--- src/rtl/uart_ctrl.sv ---
// ---------------------------------------------------------------------------
// uart_ctrl
//
// CPU-side buffering for a byte UART.
//   * Transmit FIFO (TX_DEPTH entries): the CPU writes bytes, the UART
//     interface pops them one at a time with r_en.  The head byte is
//     presented combinationally on txd_from_fifo.
//   * Receive path: a small FSM watches the UART receive-complete flag,
//     captures the received byte into a receive buffer (RX_DEPTH entries),
//     then pulls uart_rxd_int_in low so the UART drops its flag.
//   * Sticky flags: ti (transmit drained), ri (byte received) and
//     ovr (byte lost because the receive buffer was full).
//
// Ports
//   clk_uart, rst_n         : clock, asynchronous active-low reset
//   tx_wr, tx_data, tx_full : CPU transmit write side
//   rx_rd, rx_data, rx_valid: CPU receive read side
//   ti/ti_clr, ri/ri_clr    : sticky interrupt flags and their clears
//   ovr                     : receive overrun flag (cleared by ri_clr)
//   txd_from_fifo, fifo_empty, r_en : UART transmit interface
//   uart_rxd_int, uart_r_data, uart_rxd_int_in : UART receive interface
// ---------------------------------------------------------------------------
module uart_ctrl #(
   parameter int TX_DEPTH = 4,
   parameter int RX_DEPTH = 2
) (
   input  logic       clk_uart,
   input  logic       rst_n,
   // CPU transmit side
   input  logic       tx_wr,
   input  logic [7:0] tx_data,
   output logic       tx_full,
   // CPU receive side
   input  logic       rx_rd,
   output logic [7:0] rx_data,
   output logic       rx_valid,
   // flags
   output logic       ti,
   input  logic       ti_clr,
   output logic       ri,
   input  logic       ri_clr,
   output logic       ovr,
   // UART interface
   output logic [7:0] txd_from_fifo,
   output logic       fifo_empty,
   input  logic       r_en,
   input  logic       uart_rxd_int,
   input  logic [7:0] uart_r_data,
   output logic       uart_rxd_int_in
);

   localparam int TX_AW = $clog2(TX_DEPTH);
   localparam int TX_CW = TX_AW + 1;
   localparam int RX_AW = $clog2(RX_DEPTH);
   localparam int RX_CW = RX_AW + 1;

   localparam logic [TX_CW-1:0] TX_FULL_CNT = TX_CW'(TX_DEPTH);
   localparam logic [TX_CW-1:0] TX_ONE_CNT  = TX_CW'(1);
   localparam logic [RX_CW-1:0] RX_FULL_CNT = RX_CW'(RX_DEPTH);

   // ------------------------------------------------------------------
   // Transmit FIFO
   // ------------------------------------------------------------------
   logic [7:0]       tx_mem_q [TX_DEPTH];
   logic [TX_AW-1:0] tx_wr_ptr_q, tx_wr_ptr_d;
   logic [TX_AW-1:0] tx_rd_ptr_q, tx_rd_ptr_d;
   logic [TX_CW-1:0] tx_cnt_q, tx_cnt_d;
   logic             ti_q, ti_d;
   logic             tx_push, tx_pop;

   assign tx_full       = (tx_cnt_q == TX_FULL_CNT);
   assign fifo_empty    = (tx_cnt_q == '0);
   assign tx_push       = tx_wr && !tx_full;
   assign tx_pop        = r_en && !fifo_empty;
   assign txd_from_fifo = tx_mem_q[tx_rd_ptr_q];
   assign ti            = ti_q;

   always_comb begin
      tx_wr_ptr_d = tx_wr_ptr_q;
      tx_rd_ptr_d = tx_rd_ptr_q;
      tx_cnt_d    = tx_cnt_q;
      ti_d        = ti_q;

      // Pointers wrap naturally because the depth is a power of two.
      if (tx_push) tx_wr_ptr_d = tx_wr_ptr_q + 1'b1;
      if (tx_pop)  tx_rd_ptr_d = tx_rd_ptr_q + 1'b1;

      case ({tx_push, tx_pop})
         2'b10:   tx_cnt_d = tx_cnt_q + 1'b1;
         2'b01:   tx_cnt_d = tx_cnt_q - 1'b1;
         default: tx_cnt_d = tx_cnt_q;
      endcase

      // Draining the last byte sets ti; the set beats a coincident clear.
      if (ti_clr) ti_d = 1'b0;
      if (tx_pop && !tx_push && (tx_cnt_q == TX_ONE_CNT)) ti_d = 1'b1;
   end

   always_ff @(posedge clk_uart or negedge rst_n) begin
      if (!rst_n) begin
         for (int i = 0; i < TX_DEPTH; i++) tx_mem_q[i] <= 8'h00;
         tx_wr_ptr_q <= '0;
         tx_rd_ptr_q <= '0;
         tx_cnt_q    <= '0;
         ti_q        <= 1'b0;
      end else begin
         if (tx_push) tx_mem_q[tx_wr_ptr_q] <= tx_data;
         tx_wr_ptr_q <= tx_wr_ptr_d;
         tx_rd_ptr_q <= tx_rd_ptr_d;
         tx_cnt_q    <= tx_cnt_d;
         ti_q        <= ti_d;
      end
   end

   // ------------------------------------------------------------------
   // Receive FSM
   // ------------------------------------------------------------------
   typedef enum logic [1:0] {
      RX_IDLE    = 2'd0,
      RX_CAPTURE = 2'd1,
      RX_CLEAR   = 2'd2,
      RX_WAIT    = 2'd3
   } rx_state_t;

   rx_state_t rx_state_q, rx_state_d;
   logic      rx_int_in_q;

   always_comb begin
      rx_state_d = rx_state_q;
      case (rx_state_q)
         RX_IDLE:    if (uart_rxd_int) rx_state_d = RX_CAPTURE;
         RX_CAPTURE: rx_state_d = RX_CLEAR;
         RX_CLEAR:   rx_state_d = RX_WAIT;
         RX_WAIT:    if (!uart_rxd_int) rx_state_d = RX_IDLE;
         default:    rx_state_d = RX_IDLE;
      endcase
   end

   // The feedback is registered from the next state so it lines up with
   // the state it describes: high while idle/capturing, low while the
   // UART is being told to drop its receive flag.
   always_ff @(posedge clk_uart or negedge rst_n) begin
      if (!rst_n) begin
         rx_state_q  <= RX_IDLE;
         rx_int_in_q <= 1'b0;
      end else begin
         rx_state_q  <= rx_state_d;
         rx_int_in_q <= (rx_state_d == RX_IDLE) || (rx_state_d == RX_CAPTURE);
      end
   end

   assign uart_rxd_int_in = rx_int_in_q;

   // ------------------------------------------------------------------
   // Receive buffer and flags
   // ------------------------------------------------------------------
   logic [7:0]       rx_mem_q [RX_DEPTH];
   logic [RX_AW-1:0] rx_wr_ptr_q, rx_wr_ptr_d;
   logic [RX_AW-1:0] rx_rd_ptr_q, rx_rd_ptr_d;
   logic [RX_CW-1:0] rx_cnt_q, rx_cnt_d;
   logic             ri_q, ri_d;
   logic             ovr_q, ovr_d;
   logic             rx_capture, rx_push, rx_pop, rx_drop, rx_full;

   assign rx_valid   = (rx_cnt_q != '0);
   assign rx_full    = (rx_cnt_q == RX_FULL_CNT);
   assign rx_pop     = rx_rd && rx_valid;
   assign rx_capture = (rx_state_q == RX_CAPTURE);
   // A same-cycle CPU pop frees a slot, so a full buffer still accepts.
   assign rx_push    = rx_capture && (!rx_full || rx_pop);
   assign rx_drop    = rx_capture && !rx_push;
   assign rx_data    = rx_mem_q[rx_rd_ptr_q];
   assign ri         = ri_q;
   assign ovr        = ovr_q;

   always_comb begin
      rx_wr_ptr_d = rx_wr_ptr_q;
      rx_rd_ptr_d = rx_rd_ptr_q;
      rx_cnt_d    = rx_cnt_q;
      ri_d        = ri_q;
      ovr_d       = ovr_q;

      if (rx_push) rx_wr_ptr_d = rx_wr_ptr_q + 1'b1;
      if (rx_pop)  rx_rd_ptr_d = rx_rd_ptr_q + 1'b1;

      case ({rx_push, rx_pop})
         2'b10:   rx_cnt_d = rx_cnt_q + 1'b1;
         2'b01:   rx_cnt_d = rx_cnt_q - 1'b1;
         default: rx_cnt_d = rx_cnt_q;
      endcase

      if (ri_clr) begin
         ri_d  = 1'b0;
         ovr_d = 1'b0;
      end
      if (rx_capture) ri_d  = 1'b1;
      if (rx_drop)    ovr_d = 1'b1;
   end

   always_ff @(posedge clk_uart or negedge rst_n) begin
      if (!rst_n) begin
         for (int i = 0; i < RX_DEPTH; i++) rx_mem_q[i] <= 8'h00;
         rx_wr_ptr_q <= '0;
         rx_rd_ptr_q <= '0;
         rx_cnt_q    <= '0;
         ri_q        <= 1'b0;
         ovr_q       <= 1'b0;
      end else begin
         if (rx_push) rx_mem_q[rx_wr_ptr_q] <= uart_r_data;
         rx_wr_ptr_q <= rx_wr_ptr_d;
         rx_rd_ptr_q <= rx_rd_ptr_d;
         rx_cnt_q    <= rx_cnt_d;
         ri_q        <= ri_d;
         ovr_q       <= ovr_d;
      end
   end

endmodule
--- config.mk ---
export PLATFORM = ihp-sg13g2
export DESIGN_NAME = uart_ctrl
export DESIGN_NICKNAME = d
export VERILOG_FILES = /design/src/rtl/uart_ctrl.sv
export SDC_FILE = /design/constraint.sdc
export NUM_CORES = 1
export LEC_CHECK = 0
export CORE_MARGIN = 35
export CORE_UTILIZATION = 45
export CTS_CLUSTER_SIZE = 4
export DETAILED_ROUTE_END_ITERATION = 10
export DONT_BUFFER_PORTS = 1
export HOLD_SLACK_MARGIN = 0.02
export PLACE_DENSITY_LB_ADDON = 0.3
export REMOVE_ABC_BUFFERS = 1
export SLEW_MARGIN = 20
export SYNTH_ARGS = -nofsm -noshare
export SYNTH_HDL_FRONTEND = slang
export SYNTH_SLANG_ARGS = --single-unit
--- constraint.sdc ---
create_clock -name clk_uart -period 0.9 [get_ports clk_uart]
set_input_delay 0.09 -clock clk_uart [delete_from_list [all_inputs] [get_ports clk_uart]]
set_output_delay 0.09 -clock clk_uart [all_outputs]
set_load 0.02 [all_outputs]
==> results of run 1 <==
[through the flow]
stage | setup WS, ns | utilization | area (µm²)
2_1_floorplan | -0.1327 | - | 5256
3_3_place_gp | -0.06652 | 0.4956 | 5487
3_5_place_dp | -0.08824 | 0.4956 | 5487
4_1_cts | -0.1515 | 0.5913 | 6546
5_1_grt | -0.1875 | 0.5972 | 6612
6_report | -0.1355 | 0.5972 | 6612
[final cells by class]
cell class | count | area, µm²
clock buffer | 17 | 391.9
timing repair buffer | 60 | 843.7
inverter | 9 | 54.43
multi-input combinational | 132 | 2047
clock inverter | 15 | 81.65
sequential | 65 | 3193
fill | 539 | 4460
[routing by layer]
metal	up-vias	track usage
Metal5	-	0
Metal4	0	0
Metal3	8	0.06521
Metal2	786	0.1051
Metal1	978	-
[registers in the layout (all words and copies together) (netlist names)]
| register | flops |
|---|---|
| tx_wr_ptr_q | 2 |
| tx_mem_q | 32 |
| rx_mem_q | 16 |
| rx_rd_ptr_q | 1 |
| uart_rxd_int_in | 1 |
| tx_cnt_q | 3 |
| rx_state_q | 2 |
| tx_rd_ptr_q | 2 |
| ri | 1 |
| ti | 1 |
| rx_cnt_q | 2 |
| ovr | 1 |
| rx_wr_ptr_q | 1 |
[critical path, delay by kind of cell, from the launching register on]
kind     cells  cell delay, ns
buf+inv      1            0.10
flops        1            0.20
mux          1            0.31
[Yosys cell counts (4+ instances only)]
library cell   n
a21oi_1        5
dfrbpq_1      65
inv_1          8
mux2_1        57
mux4_1         8
nand2_1        7
nand2b_1       9
nand3b_1       4
nor2_1         4
nor3_1         4
o21ai_1        8
xnor2_1        5
[cell families (layout without fill, tap and decap cells)]
| kind of cell | count (synthesis) | after routing |
|---|---|---|
| AOI/OAI and AO/OA | 15 | 15 |
| xor gates and xnor gates | 5 | 5 |
| and+or+nand+nor | 47 | 47 |
| muxes | 65 | 65 |
| buffers and inverters | 15 | 101 |
| DFF | 65 | 65 |
[where the power goes]
| group | switching, W | internal, W |
|---|---|---|
| Clock | 0.000842 | 0.00139 |
| Combinational | 0.00155 | 0.00221 |
| Sequential | 0.000542 | 0.00586 |
[worst paths after layout]
path	start	endpoint	cells past startpoint
max	tx_rd_ptr_q[0]	txd_from_fifo[3]	2
min	rst_n	tx_wr_ptr_q[0]	0
max reg2reg	rx_cnt_q[0]	rx_mem_q[3]	6
min reg2reg	tx_wr_ptr_q[0]	tx_wr_ptr_q[0]	1
max in group asynchronous	rst_n	rx_mem_q[8]	0
min in group clk_uart	tx_wr	tx_mem_q[27]	4
[repair_timing]
item / CTS / global route
gates resized for setup: 28 / 7
endpoints found under the hold margin: 130 / 65
pin swaps: 5 / 6
setup buffers: 12 / 6
setup endpoints to repair: 35 / 63
==> results.sh, run 1 <==
export IMPL_synth_flop_cell="dfrbpq_1"
export IMPL_num_tap_cells=0
export IMPL_coreArea_mm2=0.01107
export IMPL_synth_compound_area_frac=0.02632
export IMPL_slowest_stage="mux4_1"
export IMPL_power_density_mw_per_mm2=1874
export IMPL_max_freq_mhz=965.7
export IMPL_ys_types=28
export IMPL_cts_tree="built"
export IMPL_die_area_mm2=0.03189
export IMPL_setup_tns_ns=-1.084
export IMPL_cts_sinks=65
export IMPL_grt_max_degree=66
export IMPL_clock_latency_ns=0.33
export IMPL_die_x_um=178.6
export IMPL_antenna_left=0
export IMPL_drt_iter0_markers=85
export IMPL_overflow=0
export IMPL_clk_pin_slew_worst_paths_ns=0.03
export IMPL_wl_per_cell_um=31.66
export IMPL_hold_buffers=22
export IMPL_drv_fanout=1
export IMPL_ys_seq_elements=65
export IMPL_layout_commonest_cell="dfrbpq_1"
export IMPL_finalHoldViolCount=65
export IMPL_grt_total_usage=0.04154
export IMPL_synth_top_cell_area_share=0.6002
export IMPL_clock_path_buffers=2
export IMPL_endpoint_kind="output port"
export IMPL_slew_headroom=0.9175
export IMPL_io_buffers=0
export IMPL_worstSetupPathType="flop to output port"
export IMPL_hold_class="primary input to async pin"
export IMPL_finalCriticalPeriod_ns=1.036
export IMPL_cp_max_fo=6
export IMPL_synth_cells=212
export IMPL_path_cells="buf_8 > mux4_1"
export IMPL_mostFrequentLayoutCells="60 x dfrbpq_1, 49 x mux2_1, 28 x buf_8"
export IMPL_slew_viol_final=0
export IMPL_setup_viol=17
export IMPL_wl_metal4_um=45
export IMPL_routed_wl_mm=9.434
export IMPL_grt_pass1_wl_mm=14.18
export IMPL_initial_core_util=0.4792
export IMPL_status="finished with violations"
export IMPL_synth_comb_area_leader="multiplexers"
export IMPL_antenna_found_initial=0
export IMPL_cts_root_buffer="buf_4"
export IMPL_regToRegSetupSlack_ns=0.01
export IMPL_violations="negative hold slack, max-fanout violations, negative setup slack"
export IMPL_io_pins=47
export IMPL_avgSynthCellArea_um2=25.03
export IMPL_fin_ws_ns=-0.1355
export IMPL_dr_wl_metal3_mm=4.064
export IMPL_synth_area_leader_cell="dfrbpq_1"
export IMPL_n_antenna_cell=0
export IMPL_worstPathArrival_ns=0.95
export IMPL_startpoint_type="flop"
export IMPL_tightest_slew_ns=0.2069
export IMPL_grt_pass1_vias=1973
export IMPL_whs_ns=-0.1358
export IMPL_drc_errors=0
export IMPL_critPathRequiredTime_ns=0.81
export IMPL_highest_layer="Metal4"
export IMPL_p_leak_nw=335.1
export IMPL_num_vias=1772
export IMPL_dp_hpwl_mm=6.243
export IMPL_fin_crit_sh=1.151
export IMPL_synth_xor_area_frac=0.01368
export IMPL_rows=27
export IMPL_via_per_inst=5.946
export IMPL_critical_path_max_stage_delay_ns=0.31
export IMPL_htree_levels=4
export IMPL_ir_drop_v=0.02864
export IMPL_wl_metal2_mm=5.324
export IMPL_numCtsBuffers=17
export IMPL_synthSimpleGateAreaFrac=0.08789
export IMPL_gp_congestion=0.5009
export IMPL_dr_pass1_iters=4
export IMPL_drv_cap=0
export IMPL_muxShareOfSynthArea=0.2524
export IMPL_skew_ns=0.003461
export IMPL_syn_area_mm2=0.005305
export IMPL_final_cells=298
export IMPL_layout_nets=309
export IMPL_drive_gt1_frac=0.2081
export IMPL_synth_warning_count=1
export IMPL_grt_setup_unrepaired="yes"
export IMPL_die_h_um=178.6
export IMPL_power_w=0.01239
export IMPL_areaGrowthSynthToFinish_pct=24.62
export IMPL_seq_area_frac_synth=0.6002
export IMPL_dpl_cell_count=228
export IMPL_netlist_top_cells_area="dfrbpq_1 60%, mux2_1 19%, mux4_1 5.7%"
No activity file was read; power rests on OpenSTA's default activity.
==> run 2: changes to the inputs <==
- CTS_BUF_LIST: unset -> sg13g2_buf_16
==> run 2 against run 1 <==
The run ends with negative hold slack, max-fanout violations unresolved. Hold slack better by 0.13 ns. Combinational power is 5% lower. Maximum frequency is 16% higher. Worst setup slack better by 0.14 ns. Global-route usage decreased by 0.056 points. Count of clock-buffer cells in the layout unchanged. Critical path type unchanged. Largest cell class unchanged. Highest routed layer unchanged.
==> results.sh, run 2 (synthesis gave the netlist of run 1 again) <==
export IMPL_status="finished with violations"
export IMPL_violations="negative hold slack, max-fanout violations"
export IMPL_cts_sinks=65
export IMPL_dpl_cell_count=228
export IMPL_initial_core_util=0.4792
export IMPL_critical_path_max_stage_delay_ns=0.30
export IMPL_startpoint_type="flop"
export IMPL_wl_metal2_mm=5.199
export IMPL_layout_commonest_cell="dfrbpq_1"
export IMPL_drc_errors=0
export IMPL_clk_pin_slew_worst_paths_ns=0.02
export IMPL_clock_path_buffers=2
export IMPL_grt_max_degree=46
export IMPL_power_frac_comb=0.260
export IMPL_numCtsBuffers=17
export IMPL_power_density_mw_per_mm2=1994
export IMPL_cts_tree="built"
export IMPL_drt_iter0_markers=39
export IMPL_routed_wl_mm=9.303
export IMPL_antenna_left=0
export IMPL_largest_register="tx_mem_q"
export IMPL_tightest_slew_ns=0.2172
export IMPL_grt_total_usage=0.04098
export IMPL_p_leak_nw=328.2
export IMPL_grt_pass1_wl_mm=13.93
export IMPL_seqPwrFrac=0.463
export IMPL_hold_class="primary input to async pin"
export IMPL_overflow=0
export IMPL_post_place_ws_ns=-0.08824
export IMPL_n_antenna_cell=0
export IMPL_worstPathArrival_ns=0.80
export IMPL_critPathRequiredTime_ns=0.81
export IMPL_max_freq_mhz=1119
export IMPL_areaGrowthSynthToFinish_pct=30.44
export IMPL_clkPwrFrac=0.277
export IMPL_mostFrequentLayoutCells="64 x dfrbpq_1, 55 x mux2_1, 25 x dlygate4sd3_1"
export IMPL_ir_drop_v=0.01621
export IMPL_power_w=0.01380
export IMPL_switching_share=0.2252
export IMPL_final_cells=295
export IMPL_drive_gt1_frac=0.1525
export IMPL_slew_headroom=0.9134
export IMPL_rows=27
export IMPL_skew_ns=0.007214
export IMPL_intPower_w=0.01069
export IMPL_num_vias=1745
export IMPL_setup_tns_ns=0
export IMPL_top_regs="tx_mem_q (32), rx_mem_q (16), tx_cnt_q (3)"
export IMPL_cp_max_fo=6
export IMPL_p_sw_w=0.003107
export IMPL_num_tap_cells=0
export IMPL_worstSetupPathType="flop to output port"
export IMPL_coreArea_mm2=0.01107
export IMPL_antenna_found_initial=0
export IMPL_io_pins=47
export IMPL_setup_viol=0
export IMPL_path_cells="buf_8 > mux4_1"
export IMPL_grt_pass1_vias=1963
export IMPL_fin_util=0.6250
export IMPL_slew_viol_final=0
export IMPL_crit_buf_inv=1
export IMPL_drv_cap=0
export IMPL_dp_hpwl_mm=6.243
export IMPL_die_x_um=178.6
export IMPL_largest_reg_flops=32
export IMPL_slowest_stage="mux4_1"
export IMPL_drv_fanout=1
export IMPL_clock_latency_ns=0.21
export IMPL_wl_per_cell_um=31.54
export IMPL_grt_setup_unrepaired="yes"
export IMPL_htree_levels=4
export IMPL_die_area_mm2=0.03189
export IMPL_critical_path_top_delay_family="multiplexers"
export IMPL_finalCriticalPeriod_ns=0.8939
export IMPL_layout_nets=306
export IMPL_fin_crit_sh=0.9932
export IMPL_gp_congestion=0.5009
export IMPL_whs_ns=-0.006514
export IMPL_wl_metal4_um=24
export IMPL_via_per_inst=5.915
export IMPL_cts_root_buffer="buf_16"
export IMPL_dr_pass1_iters=4
export IMPL_fin_ws_ns=0.006109
export IMPL_endpoint_kind="output port"
export IMPL_finalHoldViolCount=30
export IMPL_die_h_um=178.6
export IMPL_io_buffers=0
export IMPL_dr_wl_metal3_mm=4.079
## run 2: final timing paths
path / startpoint / slack (ns) / depth (start not counted) / end
hold / removal: rst_n / -0.007 / 0 / tx_cnt_q[2]
setup reg to reg: rx_state_q[0] / 0.02 / 6 / rx_mem_q[3]
setup / recovery: tx_rd_ptr_q[0] / 0.006 / 2 / txd_from_fifo[3]
hold reg to reg: rx_rd_ptr_q / 0.30 / 1 / rx_rd_ptr_q
min in group clk_uart: ti_clr / 0.04 / 3 / ti
max in group asynchronous: rst_n / 0.08 / 3 / tx_mem_q[23]
## run 2: timing repair
| action | in CTS | in global routing |
|---|---|---|
| gates cloned | 0 | 0 |
| hold endpoints to repair | 60 | 0 |
| gates resized for setup | 10 | 4 |
| hold buffers | 25 | 0 |
| endpoints found under the setup margin | 33 | 49 |
| pin swaps | 3 | 5 |
| setup buffers | 4 | 4 |
## run 2: power groups by stage
stage / clock network (W) / logic [W] / registers [W]
floorplan: 0 / 0.00242 / 0.00642
global placement: 0 / 0.00330 / 0.00637
detailed placement: 0 / 0.00335 / 0.00638
CTS: 0.00388 / 0.00363 / 0.00639
global route: 0.00399 / 0.00391 / 0.00650
finish: 0.00382 / 0.00359 / 0.00639
## run 2: routing by layer
metal | part of all wire | track usage | vias to the layer above
Metal5 | 0 | 0 | -
Metal4 | 0.0026 | 0 | 0
Metal3 | 0.44 | 0.06267 | 2
Metal2 | 0.56 | 0.1058 | 771
Metal1 | - | - | 972
## run 2: per-stage QoR
step           hold slack (ns)  instance area, µm²
2_1_floorplan           0.1712                5256
3_3_place_gp            0.1782                5487
3_5_place_dp            0.1941                5487
4_1_cts                0.02462                6860
5_1_grt                0.03901                6920
6_report             -0.006514                6920
## run 2: area by class of cell
class	instances	area [µm²]
fill	501	4151
sequential	65	3186
multi-input combinational	132	2032
clock buffer	17	771.1
clock inverter	15	81.65
inverter	9	54.43
timing repair buffer	57	794.7
==> run 3: changes to the inputs <==
- PLACE_DENSITY_LB_ADDON: 0.3 -> unset
==> run 3 against run 2 <==
Non-clock buffer count shrank 3. Final cell count shrank 1.0%. Sequential share of layout area grew 0.25 points. Routed wire length grew 0.20%. Critical path type is now flop to flop. Global-route usage is essentially flat. The run ends with negative hold slack, max-fanout violations, negative setup slack unresolved. Final area shrank 0.55%. Utilization shrank 0.34 points. Largest power group unchanged. First-iteration DRC count grew 41%.
==> results.sh, run 3 (synthesis gave the netlist of run 1 again) <==
export IMPL_io_pins=47
export IMPL_mostFrequentLayoutCells="64 x dfrbpq_1, 54 x mux2_1, 23 x inv_1"
export IMPL_setup_tns_ns=-0.09359
export IMPL_layout_commonest_cell="dfrbpq_1"
export IMPL_slew_headroom=0.9175
export IMPL_top_regs="tx_mem_q (32), rx_mem_q (16), tx_cnt_q (3)"
export IMPL_drv_cap=0
export IMPL_die_h_um=178.6
export IMPL_coreArea_mm2=0.01107
export IMPL_initial_core_util=0.4792
export IMPL_cts_tree="built"
export IMPL_critPathRequiredTime_ns=0.99
export IMPL_max_freq_mhz=1090
export IMPL_largest_register="tx_mem_q"
export IMPL_drt_iter0_markers=55
export IMPL_crit_start="rx_cnt_q[0]"
export IMPL_clk_pin_slew_worst_paths_ns=0.02
export IMPL_clock_path_buffers=2
export IMPL_io_buffers=0
export IMPL_die_area_mm2=0.03189
export IMPL_grt_setup_unrepaired="yes"
export IMPL_num_tap_cells=0
export IMPL_dpl_cell_count=229
export IMPL_layout_nets=303
export IMPL_cp_max_fo=8
export IMPL_grt_max_degree=60
export IMPL_grt_pass1_vias=1976
export IMPL_fin_ws_ns=-0.01711
export IMPL_wl_per_cell_um=31.92
export IMPL_ir_drop_v=0.01469
export IMPL_dp_hpwl_mm=6.249
export IMPL_htree_levels=4
export IMPL_hold_class="primary input to async pin"
export IMPL_drv_fanout=1
export IMPL_drc_errors=0
export IMPL_power_w=0.01383
export IMPL_antenna_found_initial=0
export IMPL_skew_ns=0.003955
export IMPL_overflow=0
export IMPL_r2r_start="rx_cnt_q[0]"
export IMPL_tightest_slew_ns=0.2068
export IMPL_numCtsBuffers=17
export IMPL_grt_pass1_wl_mm=14.11
export IMPL_violations="negative hold slack, max-fanout violations, negative setup slack"
export IMPL_via_per_inst=5.990
export IMPL_endpoint_kind="flop"
export IMPL_design_area_mm2=0.006882
export IMPL_clock_latency_ns=0.21
export IMPL_cts_root_buffer="buf_16"
export IMPL_antenna_left=0
export IMPL_finalCriticalPeriod_ns=0.9171
export IMPL_finalHoldViolCount=4
export IMPL_worstPathArrival_ns=1.00
export IMPL_whs_ns=-0.008650
export IMPL_drive_gt1_frac=0.1644
export IMPL_num_vias=1749
export IMPL_dr_pass1_iters=4
export IMPL_p_leak_nw=330.8
export IMPL_rows=27
export IMPL_die_x_um=178.6
export IMPL_placed_area_mm2=0.005494
export IMPL_fin_crit_sh=1.019
export IMPL_post_place_ws_ns=-0.07518
export IMPL_power_density_mw_per_mm2=2010
export IMPL_gp_congestion=0.5013
export IMPL_startpoint_type="flop"
export IMPL_n_antenna_cell=0
export IMPL_slew_viol_final=0
export IMPL_final_cells=292
export IMPL_worstSetupPathType="flop to flop"
export IMPL_status="finished with violations"
export IMPL_setup_viol=16
export IMPL_grt_total_usage=0.04129
export IMPL_cts_sinks=65
export IMPL_largest_reg_flops=32
export IMPL_areaGrowthSynthToFinish_pct=29.72
export IMPL_routed_wl_mm=9.322
## run 3: changes by cell type in the layout (fill, tap and decap cells not counted), sizes merged
cell	previous run	this run
dlygate4sd3	25	22
## run 3: worst max-delay path, cell delays in order (launching register included)
cell and delay, ns:
dfrbpq_1 0.18, nand2b_2 0.12, o21ai_1 0.18, nor2_2 0.08
buf_8 0.10, mux2_1 0.13
## run 3: cell type report
cell class,instances,area [µm²]
flip-flops and latches,65,3186
multi-input cells,132,2038
clock buffers,17,771.1
repair buffers,54,751.2
fillers,498,4189
clock inverters,15,81.65
inverters,9,54.43
## run 3: final timing paths
path,end,slack (ns),depth (start not counted)
worst max-delay path,rx_mem_q[7],-0.02,5
worst min-delay path,tx_cnt_q[2],-0.009,0
worst max register to register,rx_mem_q[7],-0.02,5
worst min register to register,tx_wr_ptr_q[0],0.30,1
max in group asynchronous,tx_mem_q[27],0.33,1
min in group clk_uart,ti,0.04,3
## run 3: where the power goes
group | switching (W) | internal [W] | total (W)
sequential | 0.000533 | 0.00586 | 0.00639
clock | 0.00106 | 0.00277 | 0.00383
combinational | 0.00152 | 0.00209 | 0.00361
## run 3: timing repair
action / CTS / global route
gates resized for setup: 8 / 9
setup endpoints to repair: 33 / 59
hold endpoints to repair: 63 / 0
pin swaps: 3 / 6
setup buffers: 6 / 3
hold buffers: 22 / 0
## run 3: metrics by stage
stage / utilization / hold WS [ns]
floorplan: - / 0.1712
global placement: 0.4962 / 0.1778
detailed placement: 0.4962 / 0.1958
CTS: 0.6165 / 0.02257
global route: 0.6216 / 0.02755
finish: 0.6216 / -0.008650
## run 3: routing by layer
metal | routed length (µm) | vias to the layer above | GRT usage
Metal2 | 5055 | 772 | 0.1020
Metal1 | - | 971 | -
Metal3 | 4252 | 6 | 0.06675
Metal5 | 0 | - | 0
Metal4 | 15 | 0 | 0
